This design was run with modified .lib files in place of the original ASAP7 PDK's. Gate delays, capacitances and power were changed (see the excerpt below), so these are not the results of the original ASAP7. The PDK's .lef, .gds and wire RC files are unchanged.

$ cat src/rtl/mips_pkg.sv
// Shared definitions for the ID/EX stage: forwarding select codes, the zero
// register index and the packed control bundle carried through the stage register.
package mips_pkg;

  localparam logic [1:0] FWD_REG = 2'b00;
  localparam logic [1:0] FWD_WB  = 2'b01;
  localparam logic [1:0] FWD_MEM = 2'b10;

  localparam int REG_ZERO = 0;

  typedef struct packed {
    logic reg_write;
    logic mem_to_reg;
    logic mem_read;
    logic mem_write;
    logic alu_src;
  } ctrl_t;

endpackage

$ cat src/rtl/id_ex_stage_if.sv
// Bundle of ID-side inputs, downstream write-back hints and registered EX outputs
// for the ID/EX stage; master drives the ID side, slave is the stage itself.
interface id_ex_stage_if #(
  parameter int DATA_W   = 32,
  parameter int REG_AW   = 5,
  parameter int ALUCTL_W = 3
);
  logic                flush_i;
  logic [DATA_W-1:0]   DataOne_ID, DataTwo_ID, Imm_ID;
  logic [REG_AW-1:0]   Rs_ID, Rt_ID, Rd_ID;
  logic                UsesRt_ID;
  logic                RegWrite_ID, MemtoReg_ID, MemRead_ID, MemWrite_ID, ALUSrc_ID, RegDst_ID;
  logic [ALUCTL_W-1:0] ALUControl_ID;
  logic                RegWrite_Mem;
  logic [REG_AW-1:0]   WriteReg_Mem;
  logic                RegWrite_Wb;
  logic [REG_AW-1:0]   WriteReg_Wb;
  logic [DATA_W-1:0]   WriteData_Reg;

  logic [DATA_W-1:0]   DataOne_Ex, DataTwo_Ex, Imm_Ex;
  logic [REG_AW-1:0]   WriteReg_Ex;
  logic                RegWrite_Ex, MemtoReg_Ex, MemRead_Ex, MemWrite_Ex, ALUSrc_Ex;
  logic [ALUCTL_W-1:0] ALUControl_Ex;
  logic [1:0]          FA, FB;
  logic                Valid_Ex;
  logic                stall_o;

  modport master (
    output flush_i, DataOne_ID, DataTwo_ID, Imm_ID, Rs_ID, Rt_ID, Rd_ID, UsesRt_ID,
           RegWrite_ID, MemtoReg_ID, MemRead_ID, MemWrite_ID, ALUSrc_ID, RegDst_ID,
           ALUControl_ID, RegWrite_Mem, WriteReg_Mem, RegWrite_Wb, WriteReg_Wb, WriteData_Reg,
    input  DataOne_Ex, DataTwo_Ex, Imm_Ex, WriteReg_Ex, RegWrite_Ex, MemtoReg_Ex,
           MemRead_Ex, MemWrite_Ex, ALUSrc_Ex, ALUControl_Ex, FA, FB, Valid_Ex, stall_o
  );

  modport slave (
    input  flush_i, DataOne_ID, DataTwo_ID, Imm_ID, Rs_ID, Rt_ID, Rd_ID, UsesRt_ID,
           RegWrite_ID, MemtoReg_ID, MemRead_ID, MemWrite_ID, ALUSrc_ID, RegDst_ID,
           ALUControl_ID, RegWrite_Mem, WriteReg_Mem, RegWrite_Wb, WriteReg_Wb, WriteData_Reg,
    output DataOne_Ex, DataTwo_Ex, Imm_Ex, WriteReg_Ex, RegWrite_Ex, MemtoReg_Ex,
           MemRead_Ex, MemWrite_Ex, ALUSrc_Ex, ALUControl_Ex, FA, FB, Valid_Ex, stall_o
  );
endinterface

$ cat src/rtl/fwd_sel.sv
// Priority comparator producing one operand's forwarding select: the instruction
// now in EX (next in MEM) wins over the one now in EX/MEM (next in WB); $0 never forwards.
module fwd_sel
  import mips_pkg::*;
#(
  parameter int REG_AW = 5
) (
  input  logic [REG_AW-1:0] src,
  input  logic [REG_AW-1:0] ex_dest,
  input  logic              ex_write,
  input  logic [REG_AW-1:0] mem_dest,
  input  logic              mem_write,
  output logic [1:0]        sel
);
  localparam logic [REG_AW-1:0] ZERO = REG_AW'(REG_ZERO);

  always_comb begin
    sel = FWD_REG;
    if (src != ZERO) begin
      if (ex_write && (ex_dest == src))
        sel = FWD_MEM;
      else if (mem_write && (mem_dest == src))
        sel = FWD_WB;
    end
  end
endmodule

$ cat src/rtl/id_ex_stage.sv
// ID/EX pipeline register with registered forwarding selects and load-use stall.
// Define ID_WB_BYPASS_EN to bypass the WB result into the operands on a same-cycle write/read.
module id_ex_stage
  import mips_pkg::*;
#(
  parameter int DATA_W   = 32,
  parameter int REG_AW   = 5,
  parameter int ALUCTL_W = 3
) (
  input logic         clk,
  input logic         rst,
  id_ex_stage_if.slave bus
);
  localparam logic [REG_AW-1:0] ZERO = REG_AW'(REG_ZERO);

  ctrl_t               ctrl_p0, ctrl_p1;
  logic [REG_AW-1:0]   dest_p0, dest_p1;
  logic [1:0]          fa_p0, fb_p0, fa_p1, fb_p1;
  logic [ALUCTL_W-1:0] alu_p1;
  logic [DATA_W-1:0]   op_a_p0, op_b_p0, op_a_p1, op_b_p1, imm_p1;
  logic                vld_p1;
  logic                stall, bubble;

  // ---- ID: decode destination, hazards and forwarding selects ----
  assign ctrl_p0 = '{reg_write:  bus.RegWrite_ID,
                     mem_to_reg: bus.MemtoReg_ID,
                     mem_read:   bus.MemRead_ID,
                     mem_write:  bus.MemWrite_ID,
                     alu_src:    bus.ALUSrc_ID};
  assign dest_p0 = bus.RegDst_ID ? bus.Rd_ID : bus.Rt_ID;

  assign stall  = vld_p1 & ctrl_p1.mem_read & (dest_p1 != ZERO) &
                  ((dest_p1 == bus.Rs_ID) | (bus.UsesRt_ID & (dest_p1 == bus.Rt_ID)));
  assign bubble = bus.flush_i | stall;

  fwd_sel #(.REG_AW(REG_AW)) u_fwd_rs (
    .src(bus.Rs_ID), .ex_dest(dest_p1), .ex_write(ctrl_p1.reg_write),
    .mem_dest(bus.WriteReg_Mem), .mem_write(bus.RegWrite_Mem), .sel(fa_p0)
  );
  fwd_sel #(.REG_AW(REG_AW)) u_fwd_rt (
    .src(bus.Rt_ID), .ex_dest(dest_p1), .ex_write(ctrl_p1.reg_write),
    .mem_dest(bus.WriteReg_Mem), .mem_write(bus.RegWrite_Mem), .sel(fb_p0)
  );

`ifdef ID_WB_BYPASS_EN
  logic wb_hit_a, wb_hit_b;
  assign wb_hit_a = bus.RegWrite_Wb & (bus.WriteReg_Wb != ZERO) & (bus.WriteReg_Wb == bus.Rs_ID);
  assign wb_hit_b = bus.RegWrite_Wb & (bus.WriteReg_Wb != ZERO) & (bus.WriteReg_Wb == bus.Rt_ID);
  assign op_a_p0  = wb_hit_a ? bus.WriteData_Reg : bus.DataOne_ID;
  assign op_b_p0  = wb_hit_b ? bus.WriteData_Reg : bus.DataTwo_ID;
`else
  // Register file writes in the first half-cycle, so read data is already current.
  logic unused_wb;
  assign unused_wb = ^{bus.WriteData_Reg, bus.RegWrite_Wb, bus.WriteReg_Wb};
  assign op_a_p0   = bus.DataOne_ID;
  assign op_b_p0   = bus.DataTwo_ID;
`endif

  // ---- ID -> EX boundary ----
  always_ff @(posedge clk or posedge rst) begin
    if (rst) begin
      ctrl_p1 <= '0;
      alu_p1  <= '0;
      dest_p1 <= '0;
      fa_p1   <= FWD_REG;
      fb_p1   <= FWD_REG;
      vld_p1  <= 1'b0;
    end else if (bubble) begin
      ctrl_p1 <= '0;
      alu_p1  <= '0;
      dest_p1 <= '0;
      fa_p1   <= FWD_REG;
      fb_p1   <= FWD_REG;
      vld_p1  <= 1'b0;
    end else begin
      ctrl_p1 <= ctrl_p0;
      alu_p1  <= bus.ALUControl_ID;
      dest_p1 <= dest_p0;
      fa_p1   <= fa_p0;
      fb_p1   <= fb_p0;
      vld_p1  <= 1'b1;
    end
  end

  always_ff @(posedge clk or posedge rst) begin
    if (rst) begin
      op_a_p1 <= '0;
      op_b_p1 <= '0;
      imm_p1  <= '0;
    end else begin
      op_a_p1 <= op_a_p0;
      op_b_p1 <= op_b_p0;
      imm_p1  <= bus.Imm_ID;
    end
  end

  assign bus.DataOne_Ex    = op_a_p1;
  assign bus.DataTwo_Ex    = op_b_p1;
  assign bus.Imm_Ex        = imm_p1;
  assign bus.WriteReg_Ex   = dest_p1;
  assign bus.RegWrite_Ex   = ctrl_p1.reg_write;
  assign bus.MemtoReg_Ex   = ctrl_p1.mem_to_reg;
  assign bus.MemRead_Ex    = ctrl_p1.mem_read;
  assign bus.MemWrite_Ex   = ctrl_p1.mem_write;
  assign bus.ALUSrc_Ex     = ctrl_p1.alu_src;
  assign bus.ALUControl_Ex = alu_p1;
  assign bus.FA            = fa_p1;
  assign bus.FB            = fb_p1;
  assign bus.Valid_Ex      = vld_p1;
  assign bus.stall_o       = stall;
endmodule

$ cat src/flat_wrapper.sv
// flat-port wrapper written by rule: the top's interface ports become plain ports
module id_ex_stage_flat import mips_pkg::*;
#(
  parameter int DATA_W   = 32,
  parameter int REG_AW   = 5,
  parameter int ALUCTL_W = 3
)
  (clk, rst, bus_flush_i, bus_DataOne_ID, bus_DataTwo_ID, bus_Imm_ID, bus_Rs_ID, bus_Rt_ID, bus_Rd_ID, bus_UsesRt_ID, bus_RegWrite_ID, bus_MemtoReg_ID, bus_MemRead_ID, bus_MemWrite_ID, bus_ALUSrc_ID, bus_RegDst_ID, bus_ALUControl_ID, bus_RegWrite_Mem, bus_WriteReg_Mem, bus_RegWrite_Wb, bus_WriteReg_Wb, bus_WriteData_Reg, bus_DataOne_Ex, bus_DataTwo_Ex, bus_Imm_Ex, bus_WriteReg_Ex, bus_RegWrite_Ex, bus_MemtoReg_Ex, bus_MemRead_Ex, bus_MemWrite_Ex, bus_ALUSrc_Ex, bus_ALUControl_Ex, bus_FA, bus_FB, bus_Valid_Ex, bus_stall_o);
  id_ex_stage_if #(.DATA_W(DATA_W), .REG_AW(REG_AW), .ALUCTL_W(ALUCTL_W)) bus_i ();
  input logic clk;
  input logic rst;
  input wire logic [$bits(bus_i.flush_i)-1:0] bus_flush_i;
  input wire logic [$bits(bus_i.DataOne_ID)-1:0] bus_DataOne_ID;
  input wire logic [$bits(bus_i.DataTwo_ID)-1:0] bus_DataTwo_ID;
  input wire logic [$bits(bus_i.Imm_ID)-1:0] bus_Imm_ID;
  input wire logic [$bits(bus_i.Rs_ID)-1:0] bus_Rs_ID;
  input wire logic [$bits(bus_i.Rt_ID)-1:0] bus_Rt_ID;
  input wire logic [$bits(bus_i.Rd_ID)-1:0] bus_Rd_ID;
  input wire logic [$bits(bus_i.UsesRt_ID)-1:0] bus_UsesRt_ID;
  input wire logic [$bits(bus_i.RegWrite_ID)-1:0] bus_RegWrite_ID;
  input wire logic [$bits(bus_i.MemtoReg_ID)-1:0] bus_MemtoReg_ID;
  input wire logic [$bits(bus_i.MemRead_ID)-1:0] bus_MemRead_ID;
  input wire logic [$bits(bus_i.MemWrite_ID)-1:0] bus_MemWrite_ID;
  input wire logic [$bits(bus_i.ALUSrc_ID)-1:0] bus_ALUSrc_ID;
  input wire logic [$bits(bus_i.RegDst_ID)-1:0] bus_RegDst_ID;
  input wire logic [$bits(bus_i.ALUControl_ID)-1:0] bus_ALUControl_ID;
  input wire logic [$bits(bus_i.RegWrite_Mem)-1:0] bus_RegWrite_Mem;
  input wire logic [$bits(bus_i.WriteReg_Mem)-1:0] bus_WriteReg_Mem;
  input wire logic [$bits(bus_i.RegWrite_Wb)-1:0] bus_RegWrite_Wb;
  input wire logic [$bits(bus_i.WriteReg_Wb)-1:0] bus_WriteReg_Wb;
  input wire logic [$bits(bus_i.WriteData_Reg)-1:0] bus_WriteData_Reg;
  output wire logic [$bits(bus_i.DataOne_Ex)-1:0] bus_DataOne_Ex;
  output wire logic [$bits(bus_i.DataTwo_Ex)-1:0] bus_DataTwo_Ex;
  output wire logic [$bits(bus_i.Imm_Ex)-1:0] bus_Imm_Ex;
  output wire logic [$bits(bus_i.WriteReg_Ex)-1:0] bus_WriteReg_Ex;
  output wire logic [$bits(bus_i.RegWrite_Ex)-1:0] bus_RegWrite_Ex;
  output wire logic [$bits(bus_i.MemtoReg_Ex)-1:0] bus_MemtoReg_Ex;
  output wire logic [$bits(bus_i.MemRead_Ex)-1:0] bus_MemRead_Ex;
  output wire logic [$bits(bus_i.MemWrite_Ex)-1:0] bus_MemWrite_Ex;
  output wire logic [$bits(bus_i.ALUSrc_Ex)-1:0] bus_ALUSrc_Ex;
  output wire logic [$bits(bus_i.ALUControl_Ex)-1:0] bus_ALUControl_Ex;
  output wire logic [$bits(bus_i.FA)-1:0] bus_FA;
  output wire logic [$bits(bus_i.FB)-1:0] bus_FB;
  output wire logic [$bits(bus_i.Valid_Ex)-1:0] bus_Valid_Ex;
  output wire logic [$bits(bus_i.stall_o)-1:0] bus_stall_o;
  assign bus_i.flush_i = bus_flush_i;
  assign bus_i.DataOne_ID = bus_DataOne_ID;
  assign bus_i.DataTwo_ID = bus_DataTwo_ID;
  assign bus_i.Imm_ID = bus_Imm_ID;
  assign bus_i.Rs_ID = bus_Rs_ID;
  assign bus_i.Rt_ID = bus_Rt_ID;
  assign bus_i.Rd_ID = bus_Rd_ID;
  assign bus_i.UsesRt_ID = bus_UsesRt_ID;
  assign bus_i.RegWrite_ID = bus_RegWrite_ID;
  assign bus_i.MemtoReg_ID = bus_MemtoReg_ID;
  assign bus_i.MemRead_ID = bus_MemRead_ID;
  assign bus_i.MemWrite_ID = bus_MemWrite_ID;
  assign bus_i.ALUSrc_ID = bus_ALUSrc_ID;
  assign bus_i.RegDst_ID = bus_RegDst_ID;
  assign bus_i.ALUControl_ID = bus_ALUControl_ID;
  assign bus_i.RegWrite_Mem = bus_RegWrite_Mem;
  assign bus_i.WriteReg_Mem = bus_WriteReg_Mem;
  assign bus_i.RegWrite_Wb = bus_RegWrite_Wb;
  assign bus_i.WriteReg_Wb = bus_WriteReg_Wb;
  assign bus_i.WriteData_Reg = bus_WriteData_Reg;
  assign bus_DataOne_Ex = bus_i.DataOne_Ex;
  assign bus_DataTwo_Ex = bus_i.DataTwo_Ex;
  assign bus_Imm_Ex = bus_i.Imm_Ex;
  assign bus_WriteReg_Ex = bus_i.WriteReg_Ex;
  assign bus_RegWrite_Ex = bus_i.RegWrite_Ex;
  assign bus_MemtoReg_Ex = bus_i.MemtoReg_Ex;
  assign bus_MemRead_Ex = bus_i.MemRead_Ex;
  assign bus_MemWrite_Ex = bus_i.MemWrite_Ex;
  assign bus_ALUSrc_Ex = bus_i.ALUSrc_Ex;
  assign bus_ALUControl_Ex = bus_i.ALUControl_Ex;
  assign bus_FA = bus_i.FA;
  assign bus_FB = bus_i.FB;
  assign bus_Valid_Ex = bus_i.Valid_Ex;
  assign bus_stall_o = bus_i.stall_o;
  id_ex_stage #(.DATA_W(DATA_W), .REG_AW(REG_AW), .ALUCTL_W(ALUCTL_W)) u_core (.clk(clk), .rst(rst), .bus(bus_i));
endmodule
$ cat config.mk
export PLATFORM = asap7
export DESIGN_NAME = id_ex_stage_flat
export DESIGN_NICKNAME = d
export VERILOG_FILES = /design/src/rtl/mips_pkg.sv /design/src/rtl/id_ex_stage_if.sv /design/src/rtl/fwd_sel.sv /design/src/rtl/id_ex_stage.sv /design/src/flat_wrapper.sv
export SDC_FILE = /design/constraint.sdc
export NUM_CORES = 1
export LEC_CHECK = 0
export ABC_CLOCK_PERIOD_IN_PS = 600
export BUFFER_PORTS_ARGS = -buffer_cell BUFx4_ASAP7_75t_R
export CORE_ASPECT_RATIO = 0.5
export CORE_UTILIZATION = 40
export CORNER = TC
export DETAILED_ROUTE_END_ITERATION = 16
export GPL_ROUTABILITY_DRIVEN = 0
export PLACE_DENSITY = 0.74
export SETUP_SLACK_MARGIN = 50.0
export SYNTH_ARGS = -nofsm -noshare
export SYNTH_HDL_FRONTEND = slang
export SYNTH_HIERARCHICAL = 1
export SYNTH_MINIMUM_KEEP_SIZE = 0
export SYNTH_SLANG_ARGS = --single-unit
export TC_NLDM_LIB_FILES = /design/modified/asap7sc7p5t_AO_RVT_TT_nldm_211120.lib /design/modified/asap7sc7p5t_INVBUF_RVT_TT_nldm_220122.lib /design/modified/asap7sc7p5t_OA_RVT_TT_nldm_211120.lib /design/modified/asap7sc7p5t_SIMPLE_RVT_TT_nldm_211120.lib /design/modified/asap7sc7p5t_SEQ_RVT_TT_nldm_220123.lib
$ cat constraint.sdc
# times in ps, capacitances in fF
create_clock -name clk -period 600 [get_ports clk]
set_clock_uncertainty 5 [all_clocks]
set_input_delay 60 -clock clk [delete_from_list [all_inputs] [get_ports clk]]
set_output_delay 60 -clock clk [all_outputs]
set_load 0.5 [all_outputs]
$ cat asap7_excerpts/config.mk
# From asap7/config.mk (excerpt)
# The design's config.mk overrides what is set with ?=.
export DONT_USE_CELLS          = *x1p*_ASAP7* *xp*_ASAP7*
export DONT_USE_CELLS          += SDF* ICG*
export IO_PLACER_H             ?= M4
export IO_PLACER_V             ?= M5
export MIN_ROUTING_LAYER       ?= M2
export MIN_CLK_ROUTING_LAYER   ?= M4
export MAX_ROUTING_LAYER       ?= M7
$ cat asap7_excerpts/tech.lef
# From asap7/lef/asap7_tech_1x_201209.lef (excerpt)
LAYER M1
  TYPE ROUTING ;
  DIRECTION VERTICAL ;
  PITCH 0.036 ;
  WIDTH 0.018 ;
END M1
LAYER M2
  TYPE ROUTING ;
  DIRECTION HORIZONTAL ;
  WIDTH 0.018 ;
  PITCH 0.045 0.036 ;
END M2
LAYER M3
  TYPE ROUTING ;
  DIRECTION VERTICAL ;
  PITCH 0.036 ;
  WIDTH 0.018 ;
END M3
LAYER M4
  TYPE ROUTING ;
  DIRECTION HORIZONTAL ;
  PITCH 0.048 ;
  WIDTH 0.024 ;
END M4
LAYER M5
  TYPE ROUTING ;
  DIRECTION VERTICAL ;
  PITCH 0.048 ;
  WIDTH 0.024 ;
END M5
LAYER M6
  TYPE ROUTING ;
  DIRECTION HORIZONTAL ;
  PITCH 0.064 ;
  WIDTH 0.032 ;
END M6
LAYER M7
  TYPE ROUTING ;
  DIRECTION VERTICAL ;
  PITCH 0.064 ;
  WIDTH 0.032 ;
  TYPE ROUTING ;
  DIRECTION VERTICAL ;
END M7
# From asap7/lef/asap7sc7p5t_28_R_1x_220121a.lef (excerpt)
SITE asap7sc7p5t
  CLASS CORE ;
  SIZE 0.054 BY 0.270 ;
END asap7sc7p5t
$ cat asap7_excerpts/setRC.tcl
# From asap7/setRC.tcl (excerpt)
# Resistance in kohm and capacitance in fF, per um of wire. Final timing uses extracted values instead.
set_layer_rc -layer M2 -resistance 4.62311E-02 -capacitance 1.84542E-01
set_layer_rc -layer M3 -resistance 3.63251E-02 -capacitance 1.53955E-01
set_layer_rc -layer M4 -resistance 2.03083E-02 -capacitance 1.89434E-01
set_layer_rc -layer M5 -resistance 1.93005E-02 -capacitance 1.71593E-01
set_layer_rc -layer M6 -resistance 1.18619E-02 -capacitance 1.76146E-01
set_layer_rc -layer M7 -resistance 1.25311E-02 -capacitance 1.47030E-01
set_wire_rc -signal -resistance 3.23151E-02 -capacitance 1.73323E-01
set_wire_rc -clock -resistance 5.13971E-02 -capacitance 1.44549E-01
$ cat asap7_excerpts/modified/cells.lib
/* modified .lib (not the original values) */
/* Excerpt of the modified library that the flow read. It holds, for a selection of cell families,
   the type with the most total area after synthesis (run 1). Some cells of the worst setup path
   after layout (run 1) are included. Delay tables are given for some arcs of that path, cut to the
   rows and columns near its slews and loads. Of an arc's conditions, only those that set its delay
   on the path are kept. The other tables are samples, cut to their first index points. All files
   have the units and conditions of the first. Everything else is left out. */
/* /design/modified/asap7sc7p5t_AO_RVT_TT_nldm_211120.lib (modified) */
library (asap7sc7p5t_AO_RVT_TT_nldm_211120) {
  delay_model : table_lookup;
  capacitive_load_unit (1,ff);
  leakage_power_unit : "1pW";
  time_unit : "1ps";
  voltage_unit : "1V";
  nom_voltage : 0.7;
  lu_table_template (delay_template_7x7_x1) {
    variable_1 : input_net_transition;
    variable_2 : total_output_net_capacitance;
  }
  cell (AO21x1_ASAP7_75t_R) {
    area : 0.08748;
    leakage_power () {
      value : 111.626;
    }
    pin (Y) {
      direction : output;
      function : "(A1 * A2) + (B)";
    }
    pin (A1) {
      direction : input;
      capacitance : 0.622748;
      rise_capacitance : 0.622748;
      fall_capacitance : 0.613176;
    }
    pin (A2) {
      direction : input;
      capacitance : 0.638422;
      rise_capacitance : 0.638422;
      fall_capacitance : 0.637963;
    }
    pin (B) {
      direction : input;
      capacitance : 0.639225;
      rise_capacitance : 0.632251;
      fall_capacitance : 0.639225;
    }
  }
  cell (AOI21x1_ASAP7_75t_R) {
    area : 0.11664;
    pin (Y) {
      direction : output;
      function : "(!A1 * !B) + (!A2 * !B)";
      timing () {
        related_pin : "A2";
        timing_sense : negative_unate;
        timing_type : combinational;
        cell_rise (delay_template_7x7_x1) {
          index_1 ("5, 10, 20, 40");
          index_2 ("5.76, 11.52, 23.04");
          values ( \
            "42.0829, 73.4837, 136.241", \
            "44.1035, 75.5155, 138.244", \
            "47.9325, 79.3401, 142.105", \
            "55.4423, 86.8725, 149.899" \
          );
        }
      }
    }
    pin (A1) {
      direction : input;
      capacitance : 1.24602;
      rise_capacitance : 1.23069;
      fall_capacitance : 1.24602;
    }
    pin (A2) {
      direction : input;
      capacitance : 1.07888;
      rise_capacitance : 1.07888;
      fall_capacitance : 1.07796;
    }
    pin (B) {
      direction : input;
      capacitance : 1.27049;
      rise_capacitance : 1.27049;
      fall_capacitance : 1.26829;
    }
  }
}
/* /design/modified/asap7sc7p5t_INVBUF_RVT_TT_nldm_220122.lib (modified) */
library (asap7sc7p5t_INVBUF_RVT_TT_nldm_211120) {
  lu_table_template (delay_template_7x7_x1) {
    variable_1 : input_net_transition;
    variable_2 : total_output_net_capacitance;
  }
  power_lut_template (power_template_7x7_x1) {
    variable_1 : input_transition_time;
    variable_2 : total_output_net_capacitance;
  }
  cell (BUFx4_ASAP7_75t_R) {
    area : 0.10206;
    pin (Y) {
      direction : output;
      function : "A";
      timing () {
        related_pin : "A";
        timing_sense : positive_unate;
        timing_type : combinational;
        cell_fall (delay_template_7x7_x1) {
          index_1 ("20, 40, 80");
          index_2 ("2.88, 5.76, 11.52");
          values ( \
            "27.0663, 30.1948, 35.3051", \
            "33.464, 36.5885, 41.6899", \
            "43.8341, 47.1535, 52.443" \
          );
        }
      }
    }
    pin (A) {
      direction : input;
      capacitance : 0.592626;
      rise_capacitance : 0.592626;
      fall_capacitance : 0.592453;
    }
  }
  cell (BUFx6f_ASAP7_75t_R) {
    area : 0.1458;
    leakage_power () {
      value : 658.928;
    }
    pin (Y) {
      direction : output;
      function : "A";
    }
    pin (A) {
      direction : input;
      capacitance : 1.32316;
      rise_capacitance : 1.32186;
      fall_capacitance : 1.32316;
    }
  }
  cell (INVx1_ASAP7_75t_R) {
    area : 0.04374;
    leakage_power () {
      value : 79.2961;
    }
    pin (Y) {
      direction : output;
      function : "!A";
      timing () {
        related_pin : "A";
        timing_sense : negative_unate;
        timing_type : combinational;
        cell_rise (delay_template_7x7_x1) {
          index_1 ("5, 10, 20");
          index_2 ("0.72, 1.44");
          values ( \
            "6.83808, 9.74284", \
            "8.61237, 11.4997", \
            "11.4773, 15.1159" \
          );
        }
      }
      internal_power () {
        related_pin : "A";
        rise_power (power_template_7x7_x1) {
          index_1 ("5, 10, 20");
          index_2 ("0.72, 1.44");
          values ( \
            "0.12036, 0.123509", \
            "0.115075, 0.118046", \
            "0.113221, 0.115099" \
          );
        }
      }
    }
    pin (A) {
      direction : input;
      capacitance : 0.836903;
      rise_capacitance : 0.836903;
      fall_capacitance : 0.836523;
    }
  }
}
/* /design/modified/asap7sc7p5t_OA_RVT_TT_nldm_211120.lib (modified) */
library (asap7sc7p5t_OA_RVT_TT_nldm_211120) {
  lu_table_template (delay_template_7x7_x1) {
    variable_1 : input_net_transition;
    variable_2 : total_output_net_capacitance;
  }
  cell (OA211x2_ASAP7_75t_R) {
    area : 0.11664;
    leakage_power () {
      value : 224.993;
    }
    pin (Y) {
      direction : output;
      function : "(A1 * B * C) + (A2 * B * C)";
      timing () {
        related_pin : "A1";
        timing_sense : positive_unate;
        timing_type : combinational;
        cell_rise (delay_template_7x7_x1) {
          index_1 ("5, 10");
          index_2 ("1.44, 2.88, 5.76");
          values ( \
            "22.9233, 26.5714, 32.6623", \
            "24.1511, 27.8038, 33.8875" \
          );
        }
      }
    }
    pin (A1) {
      direction : input;
      capacitance : 0.453926;
      rise_capacitance : 0.449304;
      fall_capacitance : 0.453926;
    }
    pin (A2) {
      direction : input;
      capacitance : 0.480724;
      rise_capacitance : 0.480485;
      fall_capacitance : 0.480724;
    }
    pin (B) {
      direction : input;
      capacitance : 0.366245;
      rise_capacitance : 0.366245;
      fall_capacitance : 0.360421;
    }
    pin (C) {
      direction : input;
      capacitance : 0.376142;
      rise_capacitance : 0.376142;
      fall_capacitance : 0.368146;
    }
  }
}
/* /design/modified/asap7sc7p5t_SIMPLE_RVT_TT_nldm_211120.lib (modified) */
library (asap7sc7p5t_SIMPLE_RVT_TT_nldm_211120) {
  lu_table_template (delay_template_7x7_x1) {
    variable_1 : input_net_transition;
    variable_2 : total_output_net_capacitance;
  }
  power_lut_template (power_template_7x7_x1) {
    variable_1 : input_transition_time;
    variable_2 : total_output_net_capacitance;
  }
  cell (AND4x2_ASAP7_75t_R) {
    area : 0.11664;
    leakage_power () {
      value : 189.464;
    }
    pin (Y) {
      direction : output;
      function : "(A * B * C * D)";
    }
    pin (A) {
      direction : input;
      capacitance : 0.605984;
      rise_capacitance : 0.604997;
      fall_capacitance : 0.605984;
    }
    pin (B) {
      direction : input;
      capacitance : 0.562178;
      rise_capacitance : 0.562178;
      fall_capacitance : 0.551026;
    }
    pin (C) {
      direction : input;
      capacitance : 0.559657;
      rise_capacitance : 0.559657;
      fall_capacitance : 0.547163;
    }
    pin (D) {
      direction : input;
      capacitance : 0.577132;
      rise_capacitance : 0.577132;
      fall_capacitance : 0.564191;
    }
  }
  cell (AND5x2_ASAP7_75t_R) {
    area : 0.2916;
    pin (Y) {
      direction : output;
      function : "(A * B * C * D * E)";
      timing () {
        related_pin : "E";
        timing_sense : positive_unate;
        timing_type : combinational;
        cell_fall (delay_template_7x7_x1) {
          index_1 ("10, 20, 40");
          index_2 ("5.76, 11.52");
          values ( \
            "42.4082, 53.8064", \
            "46.355, 57.7543", \
            "54.9451, 66.4318" \
          );
        }
      }
    }
    pin (A) {
      direction : input;
      capacitance : 1.01736;
      rise_capacitance : 1.01139;
      fall_capacitance : 1.01736;
    }
    pin (B) {
      direction : input;
      capacitance : 0.96795;
      rise_capacitance : 0.96795;
      fall_capacitance : 0.933128;
    }
    pin (C) {
      direction : input;
      capacitance : 0.997374;
      rise_capacitance : 0.997374;
      fall_capacitance : 0.96188;
    }
    pin (D) {
      direction : input;
      capacitance : 0.96657;
      rise_capacitance : 0.96657;
      fall_capacitance : 0.924814;
    }
    pin (E) {
      direction : input;
      capacitance : 0.953633;
      rise_capacitance : 0.953633;
      fall_capacitance : 0.91351;
    }
  }
  cell (NAND3x1_ASAP7_75t_R) {
    area : 0.16038;
    leakage_power () {
      value : 189.517;
    }
    pin (Y) {
      direction : output;
      function : "(!A) + (!B) + (!C)";
      timing () {
        related_pin : "A";
        timing_sense : negative_unate;
        timing_type : combinational;
        cell_rise (delay_template_7x7_x1) {
          index_1 ("5, 10");
          index_2 ("0.72, 1.44, 2.88");
          values ( \
            "10.0112, 13.2994, 19.4312", \
            "11.699, 15.006, 21.1544" \
          );
        }
      }
    }
    pin (A) {
      direction : input;
      capacitance : 1.7722;
      rise_capacitance : 1.77071;
      fall_capacitance : 1.7722;
    }
    pin (B) {
      direction : input;
      capacitance : 1.72665;
      rise_capacitance : 1.72665;
      fall_capacitance : 1.65382;
    }
    pin (C) {
      direction : input;
      capacitance : 1.65496;
      rise_capacitance : 1.65496;
      fall_capacitance : 1.57525;
    }
  }
  cell (NOR2x1_ASAP7_75t_R) {
    area : 0.08748;
    leakage_power () {
      value : 81.2422;
    }
    pin (Y) {
      direction : output;
      function : "(!A * !B)";
      timing () {
        related_pin : "A";
        timing_sense : negative_unate;
        timing_type : combinational;
        cell_fall (delay_template_7x7_x1) {
          index_1 ("160, 320");
          index_2 ("0.72, 1.44");
          values ( \
            "39.7142, 47.8182", \
            "54.3856, 65.2453" \
          );
        }
      }
    }
    pin (A) {
      direction : input;
      capacitance : 1.15156;
      rise_capacitance : 1.1083;
      fall_capacitance : 1.15156;
    }
    pin (B) {
      direction : input;
      capacitance : 1.16976;
      rise_capacitance : 1.16976;
      fall_capacitance : 1.16692;
    }
  }
  cell (OR5x1_ASAP7_75t_R) {
    area : 0.11664;
    leakage_power () {
      value : 145.194;
    }
    pin (Y) {
      direction : output;
      function : "(A) + (B) + (C) + (D) + (E)";
      timing () {
        related_pin : "A";
        timing_sense : positive_unate;
        timing_type : combinational;
        cell_rise (delay_template_7x7_x1) {
          index_1 ("5, 10");
          index_2 ("0.72, 1.44");
          values ( \
            "20.6766, 24.7225", \
            "22.8411, 26.855" \
          );
        }
      }
    }
    pin (A) {
      direction : input;
      capacitance : 0.557994;
      rise_capacitance : 0.557994;
      fall_capacitance : 0.556521;
    }
    pin (B) {
      direction : input;
      capacitance : 0.50724;
      rise_capacitance : 0.494808;
      fall_capacitance : 0.50724;
    }
    pin (C) {
      direction : input;
      capacitance : 0.505446;
      rise_capacitance : 0.492658;
      fall_capacitance : 0.505446;
    }
    pin (D) {
      direction : input;
      capacitance : 0.506127;
      rise_capacitance : 0.493604;
      fall_capacitance : 0.506127;
    }
    pin (E) {
      direction : input;
      capacitance : 0.54642;
      rise_capacitance : 0.53299;
      fall_capacitance : 0.54642;
    }
  }
  cell (TIEHIx1_ASAP7_75t_R) {
    area : 0.04374;
    leakage_power () {
      value : 0.89437;
    }
    pin (H) {
      direction : output;
      function : "1";
    }
  }
  cell (XNOR2x2_ASAP7_75t_R) {
    area : 0.16038;
    leakage_power () {
      value : 312.229;
    }
    pin (Y) {
      direction : output;
      function : "(A * B) + (!A * !B)";
      internal_power () {
        related_pin : "B";
        when : "!A";
        rise_power (power_template_7x7_x1) {
          index_1 ("5, 10");
          index_2 ("1.44, 2.88");
          values ( \
            "0.386856, 0.393048", \
            "0.383728, 0.389664" \
          );
        }
      }
    }
    pin (A) {
      direction : input;
      capacitance : 1.23527;
      rise_capacitance : 1.22986;
      fall_capacitance : 1.23527;
    }
    pin (B) {
      direction : input;
      capacitance : 1.19424;
      rise_capacitance : 1.19424;
      fall_capacitance : 1.06143;
    }
  }
  cell (XOR2x1_ASAP7_75t_R) {
    area : 0.17496;
    pin (Y) {
      direction : output;
      function : "(A * !B) + (!A * B)";
      timing () {
        related_pin : "A";
        timing_sense : positive_unate;
        timing_type : combinational;
        when : "!B";
        cell_fall (delay_template_7x7_x1) {
          index_1 ("20, 40, 80, 160");
          index_2 ("0.72, 1.44");
          values ( \
            "23.4172, 25.189", \
            "27.5225, 29.2955", \
            "33.5314, 35.4374", \
            "42.2641, 44.3399" \
          );
        }
      }
    }
    pin (A) {
      direction : input;
      capacitance : 1.92913;
      rise_capacitance : 1.92913;
      fall_capacitance : 1.90853;
    }
    pin (B) {
      direction : input;
      capacitance : 1.93368;
      rise_capacitance : 1.93368;
      fall_capacitance : 1.88062;
    }
  }
}
/* /design/modified/asap7sc7p5t_SEQ_RVT_TT_nldm_220123.lib (modified) */
library (asap7sc7p5t_SEQ_RVT_TT_nldm_220123) {
  lu_table_template (delay_template_7x7) {
    variable_1 : input_net_transition;
    variable_2 : total_output_net_capacitance;
  }
  power_lut_template (passive_power_template_7x1) {
    variable_1 : input_transition_time;
  }
  cell (DFFASRHQNx1_ASAP7_75t_R) {
    area : 0.37908;
    leakage_power () {
      value : 320.296;
    }
    pin (QN) {
      direction : output;
      function : "IQN";
      timing () {
        related_pin : "CLK";
        timing_sense : non_unate;
        timing_type : rising_edge;
        cell_fall (delay_template_7x7) {
          index_1 ("10, 20");
          index_2 ("2.88, 5.76");
          values ( \
            "82.045, 98.0257", \
            "86.0444, 102.028" \
          );
        }
      }
    }
    pin (CLK) {
      direction : input;
      capacitance : 0.50456;
      rise_capacitance : 0.50456;
      fall_capacitance : 0.502595;
      internal_power () {
        when : "(!D * !RESETN * !SETN * !QN)";
        rise_power (passive_power_template_7x1) {
          index_1 ("5, 10");
          values ( \
            "0.178899, 0.176952" \
          );
        }
      }
    }
    pin (D) {
      direction : input;
      capacitance : 0.61223;
      rise_capacitance : 0.61223;
      fall_capacitance : 0.609043;
    }
    pin (RESETN) {
      direction : input;
      capacitance : 0.806371;
      rise_capacitance : 0.806371;
      fall_capacitance : 0.803683;
    }
    pin (SETN) {
      direction : input;
      capacitance : 1.1766;
      rise_capacitance : 1.17419;
      fall_capacitance : 1.1766;
    }
    ff (IQN,IQNN) {
      clear : "!SETN";
      clocked_on : "CLK";
      next_state : "!D";
      preset : "!RESETN";
    }
  }
}
(results with the modified .lib)
The excerpt's cells in the synthesized netlist (run 1)
cells by type
  cell             number  area (sq um)
  DFFASRHQNx1      114     43.215
  INVx1            117     5.118
  XNOR2x2          20      3.208
  OA211x2          17      1.983
  BUFx6f           9       1.312
  XOR2x1           7       1.225
  AND4x2           6       0.700
  AO21x1           5       0.437
  NAND3x1          2       0.321
  AND5x2           1       0.292
  OR5x1            2       0.233
  AOI21x1          1       0.117
  NOR2x1           1       0.087
  TIEHIx1          1       0.044
  other types (7)  26      2.406
  all cells        329     60.697

Slew, load and delay along the final worst setup path (run 1)
Loads are pin plus wire capacitance. Wire resistance can move a delay away from a plain table lookup.

start of the path
  path type = register to output
  clock arrival at the launching flip-flop = 71.4 ps

arcs
  cell         arc        edge in and out  wire delay to the input (ps)  slew at the input (ps)  fanout  load capacitance (fF)  cell delay (ps)  arrival at the output (ps)
  DFFASRHQNx1  CLK to QN  rise to fall     0.0                           12.0                    4       5.75                   98.5             170.0
  XOR2x1       A to Y     fall to fall     0.4                           68.6                    1       1.05                   32.6             203.0
  AND5x2       E to Y     fall to fall     0.1                           19.2                    1       1.33                   37.2             240.3
  AOI21x1      A2 to Y    fall to rise     0.1                           11.9                    19      12.15                  77.7             318.1
  NOR2x1       A to Y     rise to fall     3.1                           163.4                   1       0.69                   39.6             360.9
  BUFx4        A to Y     fall to fall     0.1                           41.4                    1       0.66                   31.4             392.4

end of the path
  arrival time = 392.4 ps
  data required time = 535.0 ps
  slack = 142.6 ps

(results with the modified .lib)
==> metrics.txt, run 1 <==
# TYPE chip_impl_metric gauge
chip_impl_metric{name="dpl.hpwl",unit="µm"} 1170
chip_impl_metric{name="postRouteWirelength",unit="µm"} 1740
chip_impl_metric{name="m2Wirelength",unit="µm"} 456
chip_impl_info{name="crit_path_top_delay_cell",value="DFFASRHQNx1_ASAP7_75t_R"} 1
chip_impl_metric{name="path_clk_slew",unit="ps"} 12
chip_impl_metric{name="max-clock-path-buffers",unit=""} 2
chip_impl_metric{name="dr.first_iter.drc_count",unit=""} 97
chip_impl_metric{name="dp_slack",unit="ps"} 222
chip_impl_metric{name="floorplan_core_area",unit="µm²"} 146
chip_impl_metric{name="syn_inst",unit=""} 329
chip_impl_metric{name="worst-endpoint-arrival",unit="ps"} 392
chip_impl_metric{name="std_cell_rows",unit=""} 31
chip_impl_metric{name="wl_per_cell",unit="µm"} 1.83
chip_impl_info{name="crit_chain",value="XOR2x1 > AND5x2 > AOI21x1 > NOR2x1 > BUFx4"} 1
chip_impl_metric{name="io_pins",unit=""} 283
chip_impl_metric{name="synthesis.area",unit="µm²"} 60.7
chip_impl_metric{name="m3_length",unit="µm"} 983
chip_impl_metric{name="power_frac_clock",unit="%"} 55.7
chip_impl_metric{name="m4RoutedLength",unit="µm"} 122
chip_impl_metric{name="drv_slew",unit=""} 0
chip_impl_metric{name="drt_pre_antenna_iters",unit=""} 3
chip_impl_metric{name="synth_seq_cells",unit=""} 114
chip_impl_info{name="yosys-top-cells-area",value="DFFASRHQNx1_ASAP7_75t_R 71%, INVx1_ASAP7_75t_R 8.4%, XNOR2x2_ASAP7_75t_R 5.3%, OA211x2_ASAP7_75t_R 3.3%, BUFx6f_ASAP7_75t_R 2.2%"} 1
chip_impl_info{name="unrepaired_setup_endpoints_after_global_routing",value="false"} 1
chip_impl_metric{name="synth_seq_area_share",unit="%"} 71.2
chip_impl_metric{name="netlist.area_leader.share",unit="%"} 71.2
chip_impl_metric{name="combinationalPowerShare",unit="%"} 19.3
chip_impl_info{name="mostFrequentLayoutCells",value="245 x BUFx4_ASAP7_75t_R, 190 x BUFx2_ASAP7_75t_R, 116 x INVx1_ASAP7_75t_R"} 1
chip_impl_metric{name="portBuffers",unit=""} 244
chip_impl_info{name="critical_path_sink_type",value="output pin"} 1
chip_impl_metric{name="clock-sinks",unit=""} 114
chip_impl_metric{name="psw",unit="µW"} 153
chip_impl_metric{name="first_global_vias",unit=""} 5074
chip_impl_metric{name="peakVddDrop",unit="mV"} 2.15
chip_impl_info{name="layout.cells.most_common",value="BUFx4_ASAP7_75t_R"} 1
chip_impl_metric{name="post_drt_via_cell_ratio",unit=""} 5.36
chip_impl_metric{name="number_of_buffers_created_by_cts",unit=""} 17
chip_impl_info{name="cts_root_buffer_type",value="BUFx4_ASAP7_75t_R"} 1
chip_impl_metric{name="report.final.hold_viol_count",unit=""} 0
chip_impl_metric{name="post-cts-setup-buffer-count",unit=""} 0
chip_impl_metric{name="slew_headroom",unit="%"} 20.7
chip_impl_metric{name="drive_above_1_share",unit="%"} 58.5
chip_impl_metric{name="post-route-period-util",unit="%"} 76.2
chip_impl_info{name="yosysTopAreaCell",value="DFFASRHQNx1_ASAP7_75t_R"} 1
chip_impl_metric{name="grt_total_usage",unit="%"} 9.45
chip_impl_metric{name="maximum_number_of_pins_on_one_net_before_global_route_repair",unit=""} 74
chip_impl_metric{name="layout_area_overhead",unit="%"} 80.6
chip_impl_metric{name="die_w",unit="µm"} 19.4
chip_impl_metric{name="die_area",unit="µm²"} 208
chip_impl_metric{name="worst_slack",unit="ps"} 143
chip_impl_info{name="start_kind",value="flop"} 1
chip_impl_metric{name="clock_latency_on_the_worst_skew_pair",unit="ps"} 72
chip_impl_metric{name="p_seq_share",unit="%"} 25.0
chip_impl_metric{name="yosysUniqueCellTypes",unit=""} 21
chip_impl_metric{name="drtAntennaViolNets",unit=""} 0
chip_impl_metric{name="yosysWarningCount",unit=""} 35
chip_impl_metric{name="antenna_cells_inserted",unit=""} 0
chip_impl_info{name="cts_tree",value="done"} 1
chip_impl_metric{name="cp_slowest_stage_delay",unit="ps"} 99
chip_impl_metric{name="setup-tns-final",unit="ps"} 0
chip_impl_metric{name="worst-path-max-fanout",unit=""} 19
chip_impl_metric{name="clock_tree.htree_level_count",unit=""} 4
chip_impl_metric{name="detailroute.via_count",unit=""} 5091
chip_impl_metric{name="die_h",unit="µm"} 10.7
chip_impl_metric{name="power_per_cell_area",unit="nW/µm²"} 4720
chip_impl_metric{name="report.final.setup_viol",unit=""} 0
chip_impl_metric{name="timing.critical_path.required",unit="ps"} 535
chip_impl_metric{name="switching_share",unit="%"} 29.5
chip_impl_metric{name="floorplan.initialDensity",unit="%"} 41.7
chip_impl_metric{name="p_int",unit="µW"} 364
chip_impl_metric{name="tightest_slew",unit="ps"} 254
chip_impl_metric{name="timing.max_cap.violations",unit=""} 0
chip_impl_metric{name="upper_clock_frequency_limit",unit="GHz"} 2.19
chip_impl_metric{name="grt_overflow",unit=""} 0
chip_impl_info{name="status",value="finished, final reports clean"} 1
chip_impl_info{name="setup_cp_type",value="reg2out"} 1
chip_impl_metric{name="period_needed",unit="ps"} 457
chip_impl_metric{name="cts_hold_buf",unit=""} 130
chip_impl_metric{name="route.detailed.drc",unit=""} 0
chip_impl_metric{name="grt_pass1_wl",unit="µm"} 2410
chip_impl_metric{name="post_synth.cell_area_avg",unit="µm²"} 0.184
chip_impl_metric{name="total_leakage_power",unit="µW"} 0.120
chip_impl_metric{name="final_util",unit="%"} 75.3
chip_impl_metric{name="cts.repair.resized",unit=""} 0
chip_impl_info{name="holdCritPathClass",value="in2reg"} 1
chip_impl_metric{name="final_nets",unit=""} 1042
chip_impl_metric{name="layout.filler_cells",unit=""} 629
==> state kept, by name (all words and copies together), names as in the netlist <==
| signal | cells |
|---|---|
| u_core/bus.ALUControl_Ex | 3 |
| u_core/bus.ALUSrc_Ex | 1 |
| u_core/bus.DataOne_Ex | 32 |
| u_core/bus.DataTwo_Ex | 32 |
| u_core/bus.FA | 2 |
| u_core/bus.FB | 2 |
| u_core/bus.Imm_Ex | 32 |
| u_core/bus.MemRead_Ex | 1 |
| u_core/bus.MemWrite_Ex | 1 |
| u_core/bus.MemtoReg_Ex | 1 |
| u_core/bus.RegWrite_Ex | 1 |
| u_core/bus.Valid_Ex | 1 |
| u_core/bus.WriteReg_Ex | 5 |
==> synth_stat cells, drive strengths merged <==
cell type    n
XOR2         9
INV        117
OR3          1
BUF         20
AOI21        1
AND2         5
AND4         6
OR5          2
OA211       17
TIEHI        1
AO21         5
NAND3        2
XNOR2       20
AND5         5
NAND2        1
NOR2         1
DFFASRHQN  114
OA21         2
==> final cells by class <==
class                      instances  area, µm²  share of cell area [%]
timing repair buffer             433       38.7                    35.3
clock buffer                      24       4.97                    4.54
sequential                       114       43.2                    39.4
clock inverter                     8      0.598                   0.545
tap                               62       1.81                    1.65
inverter                         117       5.15                    4.69
tie                              114       4.99                    4.55
multi-input combinational         77       10.2                    9.31
==> power by group through the flow <==
stage / sequential, µW / clock [µW] / combinational [µW]
final: 129 / 288 / 99.9
after global routing: 130 / 298 / 104
after CTS: 129 / 290 / 92.3
after detailed placement: 131 / 0 / 77.0
after global placement: 131 / 0 / 76.1
after floorplan: 131 / 0 / 30.1
==> metal layers <==
| layer | global-route usage, % | vias to the layer above | share of wire [%] |
|---|---|---|---|
| M1 | - | 1906 | - |
| M2 | 14.7 | 2596 | 26 |
| M3 | 22.0 | 366 | 57 |
| M4 | 3.09 | 223 | 7.0 |
| M5 | 6.70 | 0 | 10 |
| M6 | 0 | 0 | 0 |
| M7 | 0 | - | 0 |
==> critical path: cells and delay by family, from the launching register on <==
family                 cells  cell delay (ps)
flip-flops                 1               99
XOR/XNOR                   1               33
buffers and inverters      1               31
AO/OA/AOI/OAI              1               78
AND/OR/NAND/NOR            2               77
==> per-stage QoR <==
step	cells	cell area (µm²)	hold WS (ps)	power, µW
finish	949	110	1.90	517
global route	949	110	-0.984	532
CTS	891	105	0.117	511
detailed placement	729	90.4	62.6	208
global placement	729	90.4	62.6	207
floorplan	442	65.6	42.7	161
==> cells by family after synthesis <==
logic type | after synthesis | synth area share, %
other | 1 | 0.0721
and+or+nand+nor | 23 | 4.47
AOI/OAI and AO/OA | 25 | 4.52
xor gates and xnor gates | 29 | 7.83
DFF | 114 | 71.2
buffers and inverters | 137 | 11.9
==> worst paths after layout <==
| path | startpoint | to | slack [ps] | depth (start not counted) |
|---|---|---|---|---|
| worst min-delay path | bus_DataOne_ID[9] | u_core/bus.DataOne_Ex[9] | 2 | 2 |
| worst max-delay path | u_core/bus.WriteReg_Ex[1] | bus_stall_o | 143 | 5 |
| worst min register to register | u_core/bus.RegWrite_Ex | u_core/bus.FB[1] | 117 | 3 |
| max in group asynchronous | rst | u_core/bus.Imm_Ex[25] | 423 | 3 |
| min in group asynchronous | rst | u_core/bus.DataOne_Ex[4] | 18 | 2 |
| worst max register to register | u_core/bus.WriteReg_Ex[1] | u_core/bus.ALUSrc_Ex | 271 | 4 |
No activity file was read; power rests on OpenSTA's default activity.
==> run 2: changes to the inputs <==
--- a/config.mk
+++ b/config.mk
@@ -5,7 +5,7 @@
 export SDC_FILE = /design/constraint.sdc
 export NUM_CORES = 1
 export LEC_CHECK = 0
-export ABC_CLOCK_PERIOD_IN_PS = 600
+export ABC_CLOCK_PERIOD_IN_PS = 471
 export BUFFER_PORTS_ARGS = -buffer_cell BUFx4_ASAP7_75t_R
 export CORE_ASPECT_RATIO = 0.5
 export CORE_UTILIZATION = 40
==> constraint.sdc (replaced) <==
# times in ps, capacitances in fF
create_clock -name clk -period 471 [get_ports clk]
set_clock_uncertainty 5 [all_clocks]
set_input_delay 47.1 -clock clk [delete_from_list [all_inputs] [get_ports clk]]
set_output_delay 47.1 -clock clk [all_outputs]
set_load 0.5 [all_outputs]
(results with the modified .lib)
==> metrics.txt, run 2 (synthesized netlist as in run 1, its figures left out) <==
# TYPE chip_impl_metric gauge
chip_impl_info{name="unrepaired_setup_endpoints_after_global_routing",value="false"} 1
chip_impl_metric{name="path_clk_slew",unit="ps"} 13
chip_impl_metric{name="worst-path-max-fanout",unit=""} 19
chip_impl_metric{name="clock_tree.htree_level_count",unit=""} 4
chip_impl_metric{name="wl_per_cell",unit="µm"} 1.76
chip_impl_info{name="cts_tree",value="done"} 1
chip_impl_metric{name="clock-sinks",unit=""} 114
chip_impl_metric{name="m2Wirelength",unit="µm"} 446
chip_impl_metric{name="io_pins",unit=""} 283
chip_impl_metric{name="floorplan_core_area",unit="µm²"} 146
chip_impl_metric{name="detailroute.via_count",unit=""} 5130
chip_impl_metric{name="report.final.setup_viol",unit=""} 0
chip_impl_info{name="status",value="finished, violations left"} 1
chip_impl_info{name="r2r-end",value="u_core/bus.FA[0]"} 1
chip_impl_metric{name="final_util",unit="%"} 76.7
chip_impl_metric{name="upper_clock_frequency_limit",unit="GHz"} 2.56
chip_impl_metric{name="depth_of_the_worst_register_to_register_path",unit=""} 6
chip_impl_metric{name="dpl.hpwl",unit="µm"} 1150
chip_impl_metric{name="grt_total_usage",unit="%"} 9.60
chip_impl_metric{name="die_area",unit="µm²"} 208
chip_impl_metric{name="final_nets",unit=""} 1065
chip_impl_metric{name="worst_slack",unit="ps"} 79.8
chip_impl_metric{name="tightest_slew",unit="ps"} 197
chip_impl_metric{name="first_global_vias",unit=""} 5193
chip_impl_info{name="failing_checks",value="hold timing"} 1
chip_impl_metric{name="timing.max_cap.violations",unit=""} 0
chip_impl_metric{name="floorplan.initialDensity",unit="%"} 41.7
chip_impl_metric{name="drv_slew",unit=""} 0
chip_impl_metric{name="period_needed",unit="ps"} 391
chip_impl_metric{name="std_cell_rows",unit=""} 31
chip_impl_info{name="crit_path_top_delay_cell",value="DFFASRHQNx1_ASAP7_75t_R"} 1
chip_impl_metric{name="maximum_number_of_pins_on_one_net_before_global_route_repair",unit=""} 59
chip_impl_metric{name="post_drt_via_cell_ratio",unit=""} 5.28
chip_impl_metric{name="report.final.hold_viol_count",unit=""} 5
chip_impl_info{name="mostFrequentLayoutCells",value="245 x BUFx4_ASAP7_75t_R, 211 x BUFx2_ASAP7_75t_R, 116 x INVx1_ASAP7_75t_R"} 1
chip_impl_metric{name="reg2reg_setup_slack",unit="ps"} 158
chip_impl_metric{name="power_per_cell_area",unit="nW/µm²"} 6050
chip_impl_metric{name="timing.critical_path.depth",unit=""} 6
chip_impl_metric{name="dr.first_iter.drc_count",unit=""} 161
chip_impl_metric{name="clock_latency_on_the_worst_skew_pair",unit="ps"} 72
chip_impl_metric{name="m4RoutedLength",unit="µm"} 111
chip_impl_metric{name="drive_above_1_share",unit="%"} 59.6
chip_impl_metric{name="max-clock-path-buffers",unit=""} 2
chip_impl_info{name="setup_cp_type",value="reg2out"} 1
chip_impl_metric{name="total_leakage_power",unit="µW"} 0.124
chip_impl_metric{name="grt_overflow",unit=""} 0
chip_impl_metric{name="peakVddDrop",unit="mV"} 3.87
chip_impl_metric{name="worst-endpoint-arrival",unit="ps"} 339
chip_impl_metric{name="cp.buffers_inverters",unit=""} 2
chip_impl_metric{name="route.detailed.drc",unit=""} 0
chip_impl_metric{name="m3_length",unit="µm"} 962
chip_impl_info{name="crit_chain",value="XOR2x1 > AND5x2 > AOI21x1 > BUFx3 > NOR2x1 > BUFx4"} 1
chip_impl_info{name="regToRegStartpoint",value="u_core/bus.WriteReg_Ex[1]"} 1
chip_impl_info{name="layout.cells.most_common",value="BUFx4_ASAP7_75t_R"} 1
chip_impl_metric{name="layout_area_overhead",unit="%"} 83.9
chip_impl_metric{name="setup-tns-final",unit="ps"} 0
chip_impl_metric{name="timing.critical_path.required",unit="ps"} 419
chip_impl_info{name="start_kind",value="flop"} 1
chip_impl_metric{name="fin_worst_hold_slack",unit="ps"} -2.43
chip_impl_metric{name="die_h",unit="µm"} 10.7
chip_impl_metric{name="drtAntennaViolNets",unit=""} 0
chip_impl_metric{name="dp_slack",unit="ps"} 160
chip_impl_metric{name="cp_slowest_stage_delay",unit="ps"} 99
chip_impl_metric{name="drt_pre_antenna_iters",unit=""} 4
chip_impl_metric{name="cts.repair.resized",unit=""} 0
chip_impl_metric{name="portBuffers",unit=""} 244
chip_impl_metric{name="slew_headroom",unit="%"} 38.4
chip_impl_metric{name="postRouteWirelength",unit="µm"} 1710
chip_impl_metric{name="number_of_buffers_created_by_cts",unit=""} 17
chip_impl_metric{name="die_w",unit="µm"} 19.4
chip_impl_info{name="path_delay_family",value="flip-flops"} 1
chip_impl_metric{name="power.total",unit="µW"} 675
chip_impl_info{name="holdCritPathClass",value="in2async"} 1
chip_impl_metric{name="grt_pass1_wl",unit="µm"} 2470
chip_impl_info{name="cts_root_buffer_type",value="BUFx4_ASAP7_75t_R"} 1
chip_impl_metric{name="antenna_cells_inserted",unit=""} 0
chip_impl_info{name="critical_path_sink_type",value="output pin"} 1
chip_impl_metric{name="post-route-period-util",unit="%"} 83.1
chip_impl_info{name="critPathLaunch",value="u_core/bus.WriteReg_Ex[1]"} 1
[run 2: cell type report]
| class | count | area [µm²] |
|---|---|---|
| sequential | 114 | 43.2 |
| timing repair buffer | 456 | 40.5 |
| fill | 605 | 33.9 |
| multi-input combinational | 77 | 10.2 |
| clock buffer | 25 | 5.29 |
| inverter | 117 | 5.15 |
| tie | 114 | 4.99 |
| tap | 62 | 1.81 |
| clock inverter | 7 | 0.525 |
[run 2: metal layers]
layer	GRT usage, %	share of wire [%]
M6	0	0
M4	3.09	6.5
M7	0	0
M5	6.76	11
M2	14.9	26
M3	22.5	56
[run 2: worst register-to-register path, stage by stage, from the launching register on]
cell and delay, ps:
DFFASRHQNx1_ASAP7_75t_R 99, INVx1_ASAP7_75t_R 40, XNOR2x2_ASAP7_75t_R 38, AND4x2_ASAP7_75t_R 25, NAND3x1_ASAP7_75t_R 19, AND4x2_ASAP7_75t_R 40
OA211x2_ASAP7_75t_R 24
[run 2: worst max path at each step]
stage	end	slack (ps)
after CTS	bus_stall_o	80
final	bus_stall_o	80
after global placement	bus_stall_o	163
after global routing	bus_stall_o	68
after floorplan	u_core/bus.ALUControl_Ex[0]	94
after detailed placement	bus_stall_o	160
[run 2: timing repair]
item / 4_1_cts / 5_1_grt
setup buffers: 0 / 0
hold buffers: 154 / 55
endpoints found under the hold margin: 96 / 36
[run 2: where the power goes]
| part | switching (µW) | internal (µW) |
|---|---|---|
| Combinational | 48.0 | 82.6 |
| Clock | 139 | 241 |
| Sequential | 7.15 | 157 |
[run 2: metrics by stage]
stage	cell area [µm²]	cells
CTS	108	917
global placement	90.6	731
detailed placement	90.6	731
finish	112	972
global route	112	972
floorplan	65.6	442
==> run 3: changes to the inputs <==
--- a/config.mk
+++ b/config.mk
@@ -5,14 +5,14 @@
 export SDC_FILE = /design/constraint.sdc
 export NUM_CORES = 1
 export LEC_CHECK = 0
-export ABC_CLOCK_PERIOD_IN_PS = 471
+export ABC_CLOCK_PERIOD_IN_PS = 345
 export BUFFER_PORTS_ARGS = -buffer_cell BUFx4_ASAP7_75t_R
 export CORE_ASPECT_RATIO = 0.5
 export CORE_UTILIZATION = 40
 export CORNER = TC
 export DETAILED_ROUTE_END_ITERATION = 16
 export GPL_ROUTABILITY_DRIVEN = 0
-export PLACE_DENSITY = 0.74
+export PLACE_DENSITY = 0.77
 export SETUP_SLACK_MARGIN = 50.0
 export SYNTH_ARGS = -nofsm -noshare
 export SYNTH_HDL_FRONTEND = slang
==> constraint.sdc (replaced) <==
# times in ps, capacitances in fF
create_clock -name clk -period 345 [get_ports clk]
set_clock_uncertainty 5 [all_clocks]
set_input_delay 34.5 -clock clk [delete_from_list [all_inputs] [get_ports clk]]
set_output_delay 34.5 -clock clk [all_outputs]
set_load 0.5 [all_outputs]
(results with the modified .lib)
==> metrics.txt, run 3 (synthesized netlist as in run 1, its figures left out) <==
# TYPE chip_impl_metric gauge
chip_impl_metric{name="io_pins",unit=""} 283
chip_impl_metric{name="route.detailed.drc",unit=""} 0
chip_impl_metric{name="worst_slack",unit="ps"} 8.44
chip_impl_metric{name="clock-sinks",unit=""} 114
chip_impl_metric{name="grt_total_usage",unit="%"} 9.85
chip_impl_metric{name="dpl.hpwl",unit="µm"} 1190
chip_impl_info{name="hold_path_startpoint",value="bus_Imm_ID[24]"} 1
chip_impl_metric{name="power_per_cell_area",unit="nW/µm²"} 8020
chip_impl_metric{name="power.total",unit="µW"} 954
chip_impl_info{name="holdCritPathClass",value="in2reg"} 1
chip_impl_metric{name="std_cell_rows",unit=""} 31
chip_impl_metric{name="cp.buffers_inverters",unit=""} 2
chip_impl_info{name="path_delay_family",value="simple AND/OR/NAND/NOR gates"} 1
chip_impl_metric{name="number_of_buffers_created_by_cts",unit=""} 17
chip_impl_metric{name="seq_area",unit="µm²"} 43.2
chip_impl_metric{name="worst-path-max-fanout",unit=""} 3
chip_impl_metric{name="die_w",unit="µm"} 19.4
chip_impl_metric{name="combinationalPowerShare",unit="%"} 21.5
chip_impl_info{name="crit_path_top_delay_cell",value="DFFASRHQNx1_ASAP7_75t_R"} 1
chip_impl_info{name="layout.cells.most_common",value="BUFx2_ASAP7_75t_R"} 1
chip_impl_metric{name="final_non_filler_cell_area",unit="µm²"} 119
chip_impl_metric{name="die_area",unit="µm²"} 208
chip_impl_metric{name="die_h",unit="µm"} 10.7
chip_impl_metric{name="period_needed",unit="ps"} 337
chip_impl_metric{name="psw",unit="µW"} 284
chip_impl_metric{name="setup-tns-final",unit="ps"} 0
chip_impl_metric{name="p_seq_share",unit="%"} 23.5
chip_impl_metric{name="cp_slowest_stage_delay",unit="ps"} 81
chip_impl_metric{name="layout_area_overhead",unit="%"} 96.0
chip_impl_metric{name="first_global_vias",unit=""} 5229
chip_impl_metric{name="worst-endpoint-arrival",unit="ps"} 297
chip_impl_info{name="cts_root_buffer_type",value="BUFx4_ASAP7_75t_R"} 1
chip_impl_metric{name="dr.first_iter.drc_count",unit=""} 102
chip_impl_info{name="mostFrequentLayoutCells",value="299 x BUFx2_ASAP7_75t_R, 244 x BUFx4_ASAP7_75t_R, 115 x INVx1_ASAP7_75t_R"} 1
chip_impl_metric{name="floorplan_core_area",unit="µm²"} 146
chip_impl_metric{name="slew_headroom",unit="%"} 43.9
chip_impl_metric{name="floorplan.initialDensity",unit="%"} 41.7
chip_impl_info{name="critPathLaunch",value="u_core/bus.WriteReg_Ex[0]"} 1
chip_impl_metric{name="detailed_place.area",unit="µm²"} 90.8
chip_impl_metric{name="drtAntennaViolNets",unit=""} 0
chip_impl_metric{name="report.final.hold_viol_count",unit=""} 0
chip_impl_metric{name="total_leakage_power",unit="µW"} 0.136
chip_impl_metric{name="upper_clock_frequency_limit",unit="GHz"} 2.97
chip_impl_metric{name="power_frac_clock",unit="%"} 55.0
chip_impl_info{name="setup_cp_type",value="reg2out"} 1
chip_impl_info{name="status",value="finished, final reports clean"} 1
chip_impl_metric{name="final_nets",unit=""} 1163
chip_impl_metric{name="tightest_slew",unit="ps"} 179
chip_impl_metric{name="max-clock-path-buffers",unit=""} 2
chip_impl_metric{name="path_clk_slew",unit="ps"} 14
chip_impl_metric{name="layout.filler_cells",unit=""} 500
chip_impl_metric{name="multi_input_comb_area",unit="µm²"} 10.2
chip_impl_metric{name="portBuffers",unit=""} 244
chip_impl_metric{name="report.final.setup_viol",unit=""} 0
chip_impl_metric{name="maximum_number_of_pins_on_one_net_before_global_route_repair",unit=""} 54
chip_impl_metric{name="clock_tree.htree_level_count",unit=""} 4
chip_impl_info{name="cts_tree",value="done"} 1
chip_impl_metric{name="switching_share",unit="%"} 29.8
chip_impl_metric{name="final_util",unit="%"} 81.8
chip_impl_info{name="critical_path_sink_type",value="output pin"} 1
chip_impl_metric{name="dp_slack",unit="ps"} 44.1
chip_impl_metric{name="drt_pre_antenna_iters",unit=""} 3
chip_impl_metric{name="postRouteWirelength",unit="µm"} 2170
chip_impl_metric{name="post_drt_via_cell_ratio",unit=""} 5.57
chip_impl_metric{name="grt_pass1_wl",unit="µm"} 2530
chip_impl_info{name="unrepaired_setup_endpoints_after_global_routing",value="true"} 1
chip_impl_metric{name="timing.max_cap.violations",unit=""} 0
chip_impl_metric{name="antenna_cells_inserted",unit=""} 0
chip_impl_metric{name="drive_above_1_share",unit="%"} 63.6
chip_impl_info{name="start_kind",value="flop"} 1
chip_impl_info{name="crit_chain",value="BUFx3 > AND5x1 > OR3x1 > NOR2x1 > BUFx5"} 1
chip_impl_metric{name="post-route-period-util",unit="%"} 97.6
chip_impl_metric{name="detailroute.via_count",unit=""} 5965
chip_impl_metric{name="peakVddDrop",unit="mV"} 5.31
chip_impl_metric{name="p_int",unit="µW"} 670
chip_impl_metric{name="wl_per_cell",unit="µm"} 2.03
chip_impl_metric{name="timing.critical_path.required",unit="ps"} 306
chip_impl_metric{name="drv_slew",unit=""} 0
chip_impl_metric{name="grt_overflow",unit=""} 0
chip_impl_info{name="regToRegStartpoint",value="u_core/bus.WriteReg_Ex[3]"} 1
chip_impl_metric{name="clock_latency_on_the_worst_skew_pair",unit="ps"} 73
-- run 3: final cells by class --
cell class              instances  area share, %
clock buffers                  24           4.39
clock inverters                 8          0.490
inverters                     117           4.34
multi-input cells              77           8.58
flip-flops and latches        114           36.3
well taps                      62           1.52
tie cells                     114           4.19
repair buffers                554           40.2
-- run 3: power by group through the flow --
stage	Sequential [µW]	Clock [µW]	Combinational (µW)
CTS	223	520	170
global route	224	537	213
finish	224	525	205
floorplan	228	0	52.4
global placement	227	0	134
detailed placement	228	0	136
-- run 3: what timing repair did --
| item | CTS | global route |
|---|---|---|
| pin swaps | 4 | 1 |
| hold buffers | 156 | 142 |
| gates cloned | 0 | 0 |
| endpoints found under the setup margin | 5 | 1 |
| resized for setup | 3 | 0 |
| endpoints found under the hold margin | 155 | 124 |
| setup buffers | 7 | 0 |
-- run 3: worst reg2reg max path, delay by kind of cell, from the launching register on --
family                 cells  stage delay [ps]
AND/OR/NAND/NOR            2               89
flip-flops                 1               73
buffers and inverters      2               49
XOR/XNOR                   1               28
AO/OA/AOI/OAI              1               25
-- run 3: worst paths after layout --
kind	endpoint	slack, ps	cells past startpoint
min	u_core/bus.Imm_Ex[24]	3	4
max reg2reg	u_core/bus.FA[1]	52	6
max	bus_stall_o	8	5
max in group asynchronous	u_core/bus.DataOne_Ex[0]	203	5
min in group asynchronous	u_core/bus.DataOne_Ex[29]	19	4
min reg2reg	u_core/bus.FB[1]	118	3
-- run 3: layer usage --
layer	routed length [µm]	part of all wire, %	vias up	track usage [%]
M7	0	0	-	0
M4	204	9.4	240	3.90
M5	221	10	0	6.76
M6	0	0	0	0
M2	537	25	3030	14.5
M3	1200	55	550	23.2
M1	-	-	2145	-
-- run 3: per-stage QoR --
step | hold WS [ps] | cells
5_1_grt | 0.669 | 1070
3_3_place_gp | 37.1 | 733
6_report | 3.07 | 1070
2_1_floorplan | 17.2 | 442
4_1_cts | -38.3 | 928
3_5_place_dp | 37.1 | 733
